==> src/rtl/wb_mailbox_pkg.sv <==
// Shared definitions for the Wishbone mailbox: register map, STATUS/CTRL
// bit positions, bus FSM states and the byte-lane masking helper.
package wb_mailbox_pkg;

   // Register index taken from wbs_adr_i[3:2].
   typedef enum logic [1:0] {
      REG_TXDATA = 2'd0,
      REG_RXDATA = 2'd1,
      REG_STATUS = 2'd2,
      REG_CTRL   = 2'd3
   } reg_e;

   // Wishbone slave handshake states.
   typedef enum logic {
      BUS_IDLE = 1'b0,
      BUS_ACK  = 1'b1
   } bus_state_e;

   // STATUS register layout.
   localparam int STAT_TX_FULL    = 0;
   localparam int STAT_TX_EMPTY   = 1;
   localparam int STAT_RX_FULL    = 2;
   localparam int STAT_RX_EMPTY   = 3;
   localparam int STAT_TX_OVF     = 4;
   localparam int STAT_RX_UNF     = 5;
   localparam int STAT_TX_CNT_LSB = 8;
   localparam int STAT_RX_CNT_LSB = 16;
   localparam int STAT_CNT_W      = 5;

   // CTRL register layout; both bits act as one-shot commands.
   localparam int CTRL_FLUSH      = 0;
   localparam int CTRL_CLR_STICKY = 1;

   // Zero every byte whose select lane is low.
   function automatic logic [31:0] lane_mask(input logic [31:0] data,
                                             input logic [3:0]  sel);
      logic [31:0] res;
      for (int b = 0; b < 4; b++) begin
         res[8*b +: 8] = sel[b] ? data[8*b +: 8] : 8'h00;
      end
      return res;
   endfunction

endpackage

==> src/rtl/wb_mailbox_sync_fifo.sv <==
// Single-clock first-word-fall-through FIFO. Full/empty are registered and
// reflect pre-edge state, so a push into a full FIFO is dropped even when a
// pop happens at the same edge. A flush overrides any push or pop.
module sync_fifo #(
   parameter int DEPTH = 8,
   parameter int WIDTH = 32
) (
   input  logic                     clk_i,
   input  logic                     rst_i,
   input  logic                     push_i,
   input  logic                     pop_i,
   input  logic                     flush_i,
   input  logic [WIDTH-1:0]         data_i,
   output logic [WIDTH-1:0]         data_o,
   output logic                     full_o,
   output logic                     empty_o,
   output logic [$clog2(DEPTH):0]   count_o
);

   localparam int AW = $clog2(DEPTH);
   localparam int CW = AW + 1;

   logic [WIDTH-1:0] mem_q [DEPTH];
   logic [AW-1:0]    wr_ptr_q;
   logic [AW-1:0]    rd_ptr_q;
   logic [CW-1:0]    count_q;
   logic [CW-1:0]    count_d;
   logic             full_q;
   logic             empty_q;
   logic             do_push;
   logic             do_pop;

   assign do_push = push_i & ~full_q  & ~flush_i;
   assign do_pop  = pop_i  & ~empty_q & ~flush_i;

   // Next occupancy: flush clears, simultaneous push and pop cancel out.
   always_comb begin
      // NOTE: default assignment first so no path leaves count_d unassigned (no latch).
      count_d = count_q;
      if (flush_i) begin
         count_d = '0;
      end else if (do_push && !do_pop) begin
         count_d = count_q + CW'(1);
      end else if (do_pop && !do_push) begin
         count_d = count_q - CW'(1);
      end
   end

   // Pointers, occupancy and the registered full/empty flags.
   always_ff @(posedge clk_i or posedge rst_i) begin
      if (rst_i) begin
         wr_ptr_q <= '0;
         rd_ptr_q <= '0;
         count_q  <= '0;
         full_q   <= 1'b0;
         empty_q  <= 1'b1;
      end else begin
         // NOTE: non-blocking assignments so every register here sees pre-edge values.
         if (flush_i) begin
            wr_ptr_q <= '0;
            rd_ptr_q <= '0;
         end else begin
            if (do_push) wr_ptr_q <= wr_ptr_q + AW'(1);
            if (do_pop)  rd_ptr_q <= rd_ptr_q + AW'(1);
         end
         count_q <= count_d;
         full_q  <= (count_d == CW'(DEPTH));
         empty_q <= (count_d == '0);
      end
   end

   // Storage array, written on an accepted push.
   // NOTE: the array is deliberately not reset; data_o is forced to 0 while empty,
   // so stale or uninitialised contents can never reach the output.
   always_ff @(posedge clk_i) begin
      if (do_push) mem_q[wr_ptr_q] <= data_i;
   end

   assign data_o  = empty_q ? '0 : mem_q[rd_ptr_q];
   assign full_o  = full_q;
   assign empty_o = empty_q;
   assign count_o = count_q;

endmodule

==> src/rtl/wb_mailbox.sv <==
// Wishbone slave mailbox between the management SoC and the Patmos core.
// TX FIFO: host writes, core drains. RX FIFO: core fills, host reads.
// Every accepted access is acknowledged one cycle later and commits all of
// its side effects at the accepting edge.
module wb_mailbox
   import wb_mailbox_pkg::*;
#(
   parameter logic [31:0] BASE  = 32'h3000_0000,
   parameter int          DEPTH = 8
) (
   input  logic        wb_clk_i,
   input  logic        wb_rst_i,
   input  logic        wbs_stb_i,
   input  logic        wbs_cyc_i,
   input  logic        wbs_we_i,
   input  logic [3:0]  wbs_sel_i,
   input  logic [31:0] wbs_dat_i,
   input  logic [31:0] wbs_adr_i,
   output logic        wbs_ack_o,
   output logic [31:0] wbs_dat_o,
   output logic [31:0] core_rd_data,
   output logic        core_rd_valid,
   input  logic        core_rd_ready,
   input  logic [31:0] core_wr_data,
   input  logic        core_wr_valid,
   output logic        core_wr_ready,
   output logic        irq
);

   localparam int CW = $clog2(DEPTH) + 1;

   // Bus decode.
   logic        hit;
   logic        accept;
   reg_e        reg_idx;
   logic        wr_tx;
   logic        rd_rx;
   logic        wr_ctrl;
   logic        flush;
   logic        clr_sticky;
   logic        unused_adr;

   // FIFO interfaces.
   logic [31:0]   tx_push_data;
   logic          tx_pop;
   logic          tx_full;
   logic          tx_empty;
   logic [CW-1:0] tx_count;
   logic          rx_push;
   logic [31:0]   rx_head;
   logic          rx_full;
   logic          rx_empty;
   logic [CW-1:0] rx_count;

   // Bus FSM, sticky flags and read path.
   bus_state_e  state_q;
   logic        ack_q;
   logic [31:0] dat_q;
   logic        tx_ovf_q;
   logic        rx_unf_q;
   logic [31:0] status_d;
   logic [31:0] rdata_d;

   assign hit     = wbs_stb_i & wbs_cyc_i & (wbs_adr_i[31:4] == BASE[31:4]);
   assign accept  = hit & (state_q == BUS_IDLE);
   assign reg_idx = reg_e'(wbs_adr_i[3:2]);

   assign wr_tx      = accept &  wbs_we_i & (reg_idx == REG_TXDATA);
   assign rd_rx      = accept & ~wbs_we_i & (reg_idx == REG_RXDATA);
   assign wr_ctrl    = accept &  wbs_we_i & (reg_idx == REG_CTRL);
   assign flush      = wr_ctrl & wbs_dat_i[CTRL_FLUSH];
   assign clr_sticky = wr_ctrl & wbs_dat_i[CTRL_CLR_STICKY];

   // Byte offset bits below word granularity carry no meaning here.
   assign unused_adr = ^wbs_adr_i[1:0];

   assign tx_push_data = lane_mask(wbs_dat_i, wbs_sel_i);
   assign tx_pop       = core_rd_valid & core_rd_ready;
   assign rx_push      = core_wr_valid & core_wr_ready;

   sync_fifo #(
      .DEPTH (DEPTH),
      .WIDTH (32)
   ) u_tx_fifo (
      .clk_i   (wb_clk_i),
      .rst_i   (wb_rst_i),
      .push_i  (wr_tx),
      .pop_i   (tx_pop),
      .flush_i (flush),
      .data_i  (tx_push_data),
      .data_o  (core_rd_data),
      .full_o  (tx_full),
      .empty_o (tx_empty),
      .count_o (tx_count)
   );

   sync_fifo #(
      .DEPTH (DEPTH),
      .WIDTH (32)
   ) u_rx_fifo (
      .clk_i   (wb_clk_i),
      .rst_i   (wb_rst_i),
      .push_i  (rx_push),
      .pop_i   (rd_rx),
      .flush_i (flush),
      .data_i  (core_wr_data),
      .data_o  (rx_head),
      .full_o  (rx_full),
      .empty_o (rx_empty),
      .count_o (rx_count)
   );

   // STATUS word assembled from FIFO flags, counts and sticky bits.
   always_comb begin
      status_d                              = '0;
      status_d[STAT_TX_FULL]                = tx_full;
      status_d[STAT_TX_EMPTY]               = tx_empty;
      status_d[STAT_RX_FULL]                = rx_full;
      status_d[STAT_RX_EMPTY]               = rx_empty;
      status_d[STAT_TX_OVF]                 = tx_ovf_q;
      status_d[STAT_RX_UNF]                 = rx_unf_q;
      status_d[STAT_TX_CNT_LSB +: CW]       = tx_count;
      status_d[STAT_RX_CNT_LSB +: CW]       = rx_count;
   end

   // Read mux: write-only registers and all writes return 0.
   always_comb begin
      rdata_d = '0;
      if (!wbs_we_i) begin
         case (reg_idx)
            REG_RXDATA: rdata_d = rx_head;
            REG_STATUS: rdata_d = status_d;
            default:    rdata_d = '0;
         endcase
      end
   end

   // Wishbone handshake: accept in IDLE, one-cycle ack, always back to IDLE.
   always_ff @(posedge wb_clk_i or posedge wb_rst_i) begin
      if (wb_rst_i) begin
         state_q <= BUS_IDLE;
         ack_q   <= 1'b0;
         dat_q   <= '0;
      end else begin
         case (state_q)
            BUS_IDLE: begin
               if (hit) begin
                  state_q <= BUS_ACK;
                  ack_q   <= 1'b1;
                  dat_q   <= rdata_d;
               end
            end
            BUS_ACK: begin
               state_q <= BUS_IDLE;
               ack_q   <= 1'b0;
            end
         endcase
      end
   end

   // Sticky error flags: set by a dropped push or an empty read, cleared via CTRL.
   always_ff @(posedge wb_clk_i or posedge wb_rst_i) begin
      if (wb_rst_i) begin
         tx_ovf_q <= 1'b0;
         rx_unf_q <= 1'b0;
      end else if (clr_sticky) begin
         tx_ovf_q <= 1'b0;
         rx_unf_q <= 1'b0;
      end else begin
         if (wr_tx && tx_full)  tx_ovf_q <= 1'b1;
         if (rd_rx && rx_empty) rx_unf_q <= 1'b1;
      end
   end

   assign wbs_ack_o     = ack_q;
   assign wbs_dat_o     = dat_q;
   assign core_rd_valid = ~tx_empty;
   assign core_wr_ready = ~rx_full;
   assign irq           = ~rx_empty;

endmodule

==> config.mk <==
export PLATFORM = asap7
export DESIGN_NAME = wb_mailbox
export DESIGN_NICKNAME = d
export VERILOG_FILES = /design/src/rtl/wb_mailbox_pkg.sv /design/src/rtl/wb_mailbox_sync_fifo.sv /design/src/rtl/wb_mailbox.sv
export SDC_FILE = /design/constraint.sdc
export NUM_CORES = 1
export LEC_CHECK = 0
export BUFFER_PORTS_ARGS = -buffer_cell BUFx2_ASAP7_75t_R
export CORE_AREA = 1 1 26.8 27
export CORNER = BC
export CTS_CLUSTER_SIZE = 14
export DETAILED_ROUTE_END_ITERATION = 7
export DIE_AREA = 0 0 27.8 28
export GPL_TIMING_DRIVEN = 0
export PLACE_DENSITY = 0.78
export SYNTH_ARGS = -nofsm -noshare
export SYNTH_HDL_FRONTEND = slang
export SYNTH_HIERARCHICAL = 1
export SYNTH_MINIMUM_KEEP_SIZE = 0
export SYNTH_SLANG_ARGS = --single-unit
==> constraint.sdc <==
# times in ps, capacitances in fF
create_clock -name wb_clk_i -period 480 [get_ports wb_clk_i]
set_input_delay 144 -clock wb_clk_i [delete_from_list [all_inputs] [get_ports wb_clk_i]]
set_output_delay 144 -clock wb_clk_i [all_outputs]
set_load 2 [all_outputs]
==> results.sh, run 1 <==
export IMPL_cts_tree="done"
export IMPL_finalSetupTns_ps=0
export IMPL_grt_max_degree=37
export IMPL_synthCells=3093
export IMPL_crit_chain="INVx1 > BUFx2 > OA211x2 > OR3x1 > AND3x1 > BUFx2"
export IMPL_clock_path_buffers=3
export IMPL_dp_slack_ps=2.82
export IMPL_clock_root_buffer="BUFx8"
export IMPL_ioPinCount=175
export IMPL_dp_cells=3563
export IMPL_yosysTopAreaCell="DFFHQNx1"
export IMPL_min_path_type="flip-flop to flip-flop"
export IMPL_power_density_nw_per_um2=16600
export IMPL_grt_ovfl_total=0
export IMPL_routabilityCongestion=0.584
export IMPL_clock_latency_ps=78
export IMPL_drive_gt1_share_pct=29.5
export IMPL_maxCapViolCount=0
export IMPL_grt_pass1_wl_um=13800
export IMPL_min_delay_start="state_q"
export IMPL_p_leak_nw=296
export IMPL_cts_setup_buffers=0
export IMPL_busiest_layer="M3"
export IMPL_use_m3_pct=31.5
export IMPL_worstSetupPathType="flip-flop to output port"
export IMPL_ys_ff_latch=572
export IMPL_post_dp_cell_area_um2=422
export IMPL_finalNonFillerCells=3623
export IMPL_slew_headroom_pct=24.3
export IMPL_status="complete, no violations"
export IMPL_dr_pass1_iters=4
export IMPL_wl_per_cell_um=2.50
export IMPL_worst_setup_path_start_kind="flip-flop"
export IMPL_synth_cell_types=37
export IMPL_final_cell_mix="NOR2x1, DFFHQNx1, AO21x1"
export IMPL_yosysWarnings=34
export IMPL_power_mw=7.26
export IMPL_nNetsFinal=3477
export IMPL_clk_pin_slew_ps=11
export IMPL_slew_violations=0
export IMPL_wirelength_um=9070
export IMPL_crit_fanout=10
export IMPL_finalCriticalPeriod_ps=425
export IMPL_vias_per_cell=7.55
export IMPL_final_area_um2=438
export IMPL_cp_slowest_stage_delay_ps=48
export IMPL_layout_setup_ws_ps=55.3
export IMPL_drc_errors=0
export IMPL_clock_sinks=572
export IMPL_worstPathRequired_ps=336
export IMPL_cts_hold_buf=0
export IMPL_slowest_stage="DFFASRHQNx1"
export IMPL_area_sequential_um2=172
export IMPL_dieArea_um2=778
export IMPL_die_h_um=28
export IMPL_drtIter0Drc=521
export IMPL_final_setup_skew_ps=9.52
export IMPL_grt_pass1_vias=25856
export IMPL_vias=27364
export IMPL_synth_area_top_cells="DFFHQNx1, NOR2x1, AO21x1"
export IMPL_rsz0062_at_grt="false"
export IMPL_numPortBuffers=172
export IMPL_htree_levels=2
export IMPL_finalHoldViolCount=0
export IMPL_synth_top_area_share_pct=37.3
export IMPL_fin_crit_sh_pct=88.5
export IMPL_multi_input_area_um2=186
export IMPL_layout_commonest_cell="NOR2x1"
export IMPL_fill_cells=3424
export IMPL_cpMostUsedCell="BUFx2"
export IMPL_chipWidth_um=27.8
export IMPL_ys_seq_area_share_pct=43.0
export IMPL_fmax_mhz=2350
export IMPL_endpoint_kind="output port"
export IMPL_ys_flop_type="DFFHQNx1"
export IMPL_core_rowCount=96
export IMPL_syn_to_final_growth_pct=9.36
export IMPL_cts_resized=0
export IMPL_grt_usage_pct=13.8
export IMPL_place_hpwl_um=6760
export IMPL_r2r_start="state_q"
export IMPL_worstPathArrival_ps=281
export IMPL_drtAntennaViolNets=0
export IMPL_n_antenna_cell=0
export IMPL_use_m2_pct=29.9
export IMPL_syn_area_um2=400
export IMPL_tightest_slew_ps=242
export IMPL_synthArstFlopShare_pct=10.5
export IMPL_core_um2=668
export IMPL_hold_slack_ps=38.5
export IMPL_use_m4_pct=2.94
export IMPL_critPathLaunch="u_tx_fifo/rd_ptr_q[1]"
export IMPL_start_util_pct=59.9
export IMPL_cts_buffers=46
export IMPL_postLayoutCoreUtil_pct=65.5
export IMPL_peakVddDrop_uv=6590
export IMPL_syn_area_per_cell_um2=0.129
export IMPL_setup_viol=0
-- metal layers --
metal | share of wire (%) | wire, um
M7 | 0 | 0
M2 | 34 | 3120
M3 | 53 | 4840
M4 | 10 | 903
M5 | 2.3 | 211
M6 | 0 | 0
-- logic make-up (layout without fill, tap and decap cells) --
family | count (synthesis) | count (layout) | synth area share, %
AO/OA/AOI/OAI | 841 | 841 | 21.4
XOR/XNOR | 18 | 18 | 0.729
buffers and inverters | 559 | 791 | 10.5
flip-flops | 572 | 572 | 43.0
other | 3 | 60 | 0.0328
AND/OR/NAND/NOR | 1100 | 1100 | 24.4
-- Yosys cell counts (12+ instances only) --
cell and n:
AND2x2 48, AND3x1 75, AO21x1 371, AO21x2 168
AO22x1 16, AO22x2 16, BUFx12f 42, BUFx2 100
BUFx3 57, BUFx4f 12, BUFx6f 19, DFFASRHQNx1 60
DFFHQNx1 512, INVx1 327, NAND2x1 276, NOR2x1 520
OA211x2 256, OR3x1 135, XNOR2x2 16
-- power breakdown --
group	internal [mW]	total [mW]	switching, mW
clock	0.883	1.55	0.663
combinational	1.50	2.74	1.24
sequential	2.60	2.97	0.372
-- critical path: cells and delay by family (launching register included) --
| family | cells | cell delay [ps] |
|---|---|---|
| AO/OA/AOI/OAI | 1 | 34 |
| buffers and inverters | 3 | 82 |
| flip-flops | 1 | 48 |
| AND/OR/NAND/NOR | 2 | 38 |
-- sequential cells by signal (all words and copies together), names as in the netlist, 3 cells and up --
register	flops
u_rx_fifo/rd_ptr_q	3
u_tx_fifo/wr_ptr_q	3
wbs_dat_o	32
u_rx_fifo/mem_q	256
u_tx_fifo/mem_q	256
u_tx_fifo/rd_ptr_q	3
u_tx_fifo/count_o	4
u_rx_fifo/count_o	4
u_rx_fifo/wr_ptr_q	3
-- worst paths after layout --
kind | end | slack [ps] | depth (start not counted)
min reg2reg | wbs_ack_o | 38 | 1
max reg2reg | u_rx_fifo/mem_q[6][7] | 143 | 13
min | wbs_ack_o | 38 | 1
max | core_rd_data[23] | 55 | 6
min in group asynchronous | u_rx_fifo/count_o[3] | 90 | 2
max in group asynchronous | wbs_dat_o[8] | 303 | 2
-- area by class of cell --
class                   instances  area share [%]
multi-input cells            1959            42.5
flip-flops and latches        572            39.3
plain buffers                 230            6.28
clock buffers                  59            3.49
inverters                     329            3.30
repair buffers                172            2.87
well taps                     241            1.61
tie cells                      60           0.600
clock inverters                 1          0.0333
No activity file was read; power rests on OpenSTA's default activity.
==> run 2, diff against run 1 <==
Settings changed: PLACE_DENSITY 0.78 to 0.88.
==> results.sh, run 2 (synthesized netlist as in run 1, its figures left out) <==
export IMPL_status="complete, no violations"
export IMPL_finalCriticalPeriod_ps=428
export IMPL_nNetsFinal=3477
export IMPL_cts_hold_buf=0
export IMPL_htree_levels=2
export IMPL_routabilityCongestion=0.600
export IMPL_start_util_pct=59.9
export IMPL_seqPwrFrac_pct=40.8
export IMPL_ioPinCount=175
export IMPL_clk_pin_slew_ps=12
export IMPL_cts_buffers=46
export IMPL_syn_to_final_growth_pct=9.47
export IMPL_crit_fanout=10
export IMPL_cts_setup_buffers=0
export IMPL_drc_errors=0
export IMPL_dr_wl_m3_um=4450
export IMPL_clock_latency_ps=78
export IMPL_swShare_pct=31.5
export IMPL_reg2reg_to="u_tx_fifo/mem_q[5][21]"
export IMPL_grt_usage_pct=13.3
export IMPL_fin_crit_sh_pct=89.3
export IMPL_combPwrFrac_pct=37.7
export IMPL_maxCapViolCount=0
export IMPL_r2r_start="state_q"
export IMPL_cp_slowest_stage_delay_ps=41
export IMPL_p_sw_mw=2.29
export IMPL_clock_path_buffers=3
export IMPL_cts_resized=0
export IMPL_rrSetupSlack_ps=147
export IMPL_clock_sinks=572
export IMPL_clock_root_buffer="BUFx8"
export IMPL_slew_violations=0
export IMPL_slew_headroom_pct=20.8
export IMPL_cts_tree="done"
export IMPL_grt_max_degree=37
export IMPL_finalHoldViolCount=0
export IMPL_finalSetupTns_ps=0
export IMPL_fmax_mhz=2330
export IMPL_worstSetupPathType="flip-flop to output port"
export IMPL_rr_worst_depth=14
export IMPL_place_hpwl_um=6360
export IMPL_numPortBuffers=172
export IMPL_worstPathRequired_ps=336
export IMPL_final_setup_skew_ps=9.62
export IMPL_cpMostUsedCell="BUFx3"
export IMPL_n_antenna_cell=0
export IMPL_grt_pass1_wl_um=13300
export IMPL_drtIter0Drc=710
export IMPL_vias_per_cell=7.66
export IMPL_tightest_slew_ps=253
export IMPL_grt_pass1_vias=25153
export IMPL_p_int_mw=4.99
export IMPL_p_clk_share_pct=21.5
export IMPL_worst_setup_path_start_kind="flip-flop"
export IMPL_holdPathStages=1
export IMPL_setup_viol=0
export IMPL_wirelength_um=8850
export IMPL_min_delay_start="state_q"
export IMPL_drive_gt1_share_pct=29.6
export IMPL_power_density_nw_per_um2=16600
export IMPL_core_rowCount=96
export IMPL_wl_per_cell_um=2.44
export IMPL_p_leak_nw=296
export IMPL_peakVddDrop_uv=6430
export IMPL_min_to="wbs_ack_o"
export IMPL_post_dp_cell_area_um2=422
export IMPL_rsz0062_at_grt="false"
export IMPL_vias=27767
export IMPL_dieArea_um2=778
export IMPL_core_um2=668
export IMPL_slowest_stage="DFFASRHQNx1"
export IMPL_dr_pass1_iters=4
export IMPL_min_path_type="flip-flop to flip-flop"
export IMPL_grt_ovfl_total=0
export IMPL_wl_m2_um=3050
export IMPL_final_area_um2=438
export IMPL_layout_commonest_cell="NOR2x1"
export IMPL_chipWidth_um=27.8
export IMPL_wl_m4_um=1000
export IMPL_die_h_um=28
export IMPL_worstPathArrival_ps=284
export IMPL_crit_chain="BUFx3 > BUFx4f > BUFx3 > NAND2x1 > OA211x2 > OR3x1 > AND3x1 > BUFx2"
export IMPL_drtAntennaViolNets=0
export IMPL_final_cell_mix="NOR2x1, DFFHQNx1, AO21x1"
export IMPL_endpoint_kind="output port"
[run 2: cell count changes in the layout (fill, tap and decap cells not counted), sizes merged]
cell / before / now
CKINVDC: 0 / 1
[run 2: metrics by stage]
stage	std cells	util [%]	hold WS (ps)	total power, mW	worst slack, ps
2_1_floorplan	3150	-	44.0	5.31	45.2
3_3_place_gp	3563	63.2	45.0	5.70	11.6
4_1_cts	3624	65.6	45.5	7.27	53.6
6_report	3624	65.6	45.3	7.28	51.5
3_5_place_dp	3563	63.2	44.9	5.74	11.0
5_1_grt	3624	65.6	47.4	7.45	44.5
[run 2: final cells by class]
cell class / count / area [um^2]
Multi-Input combinational cell: 1959 / 186
Tie cell: 60 / 2.62
Timing Repair Buffer: 172 / 12.5
Clock inverter: 2 / 0.583
Clock buffer: 59 / 15.3
Fill cell: 3382 / 230
Inverter: 329 / 14.4
Sequential cell: 572 / 172
Tap cell: 241 / 7.03
Buffer: 230 / 27.5
[run 2: metal layers]
layer / part of all wire [%] / track usage, % / vias up
M5: 3.9 / 3.58 / 0
M7: 0 / 0 / -
M2: 34 / 30.2 / 14890
M6: 0 / 0 / 0
M4: 11 / 2.63 / 277
M1: - / - / 10628
M3: 50 / 28.3 / 1972
[run 2: power groups by stage]
stage	combinational (mW)	sequential, mW	clock, mW
6_report	2.74	2.97	1.57
5_1_grt	2.84	2.99	1.62
4_1_cts	2.73	2.97	1.57
3_5_place_dp	2.72	3.02	0
3_3_place_gp	2.69	3.01	0
2_1_floorplan	2.32	2.99	0
[run 2: worst max-delay path by stage]
stage	startpoint	end	slack, ps
floorplan	wbs_adr_i[24]	u_tx_fifo/mem_q[1][0]	45
finish	u_tx_fifo/rd_ptr_q[0]	core_rd_data[27]	52
CTS	u_tx_fifo/rd_ptr_q[0]	core_rd_data[18]	54
global route	u_tx_fifo/rd_ptr_q[0]	core_rd_data[27]	45
detailed placement	wbs_adr_i[24]	u_tx_fifo/mem_q[5][20]	11
global placement	wbs_adr_i[30]	u_tx_fifo/mem_q[5][20]	12
[run 2: critical path, delay by kind of cell (launching register included)]
family,cells,cell delay [ps]
AOI/OAI and AO/OA,1,28
DFF,1,41
and+or+nand+nor,3,48
buffers and inverters,4,81
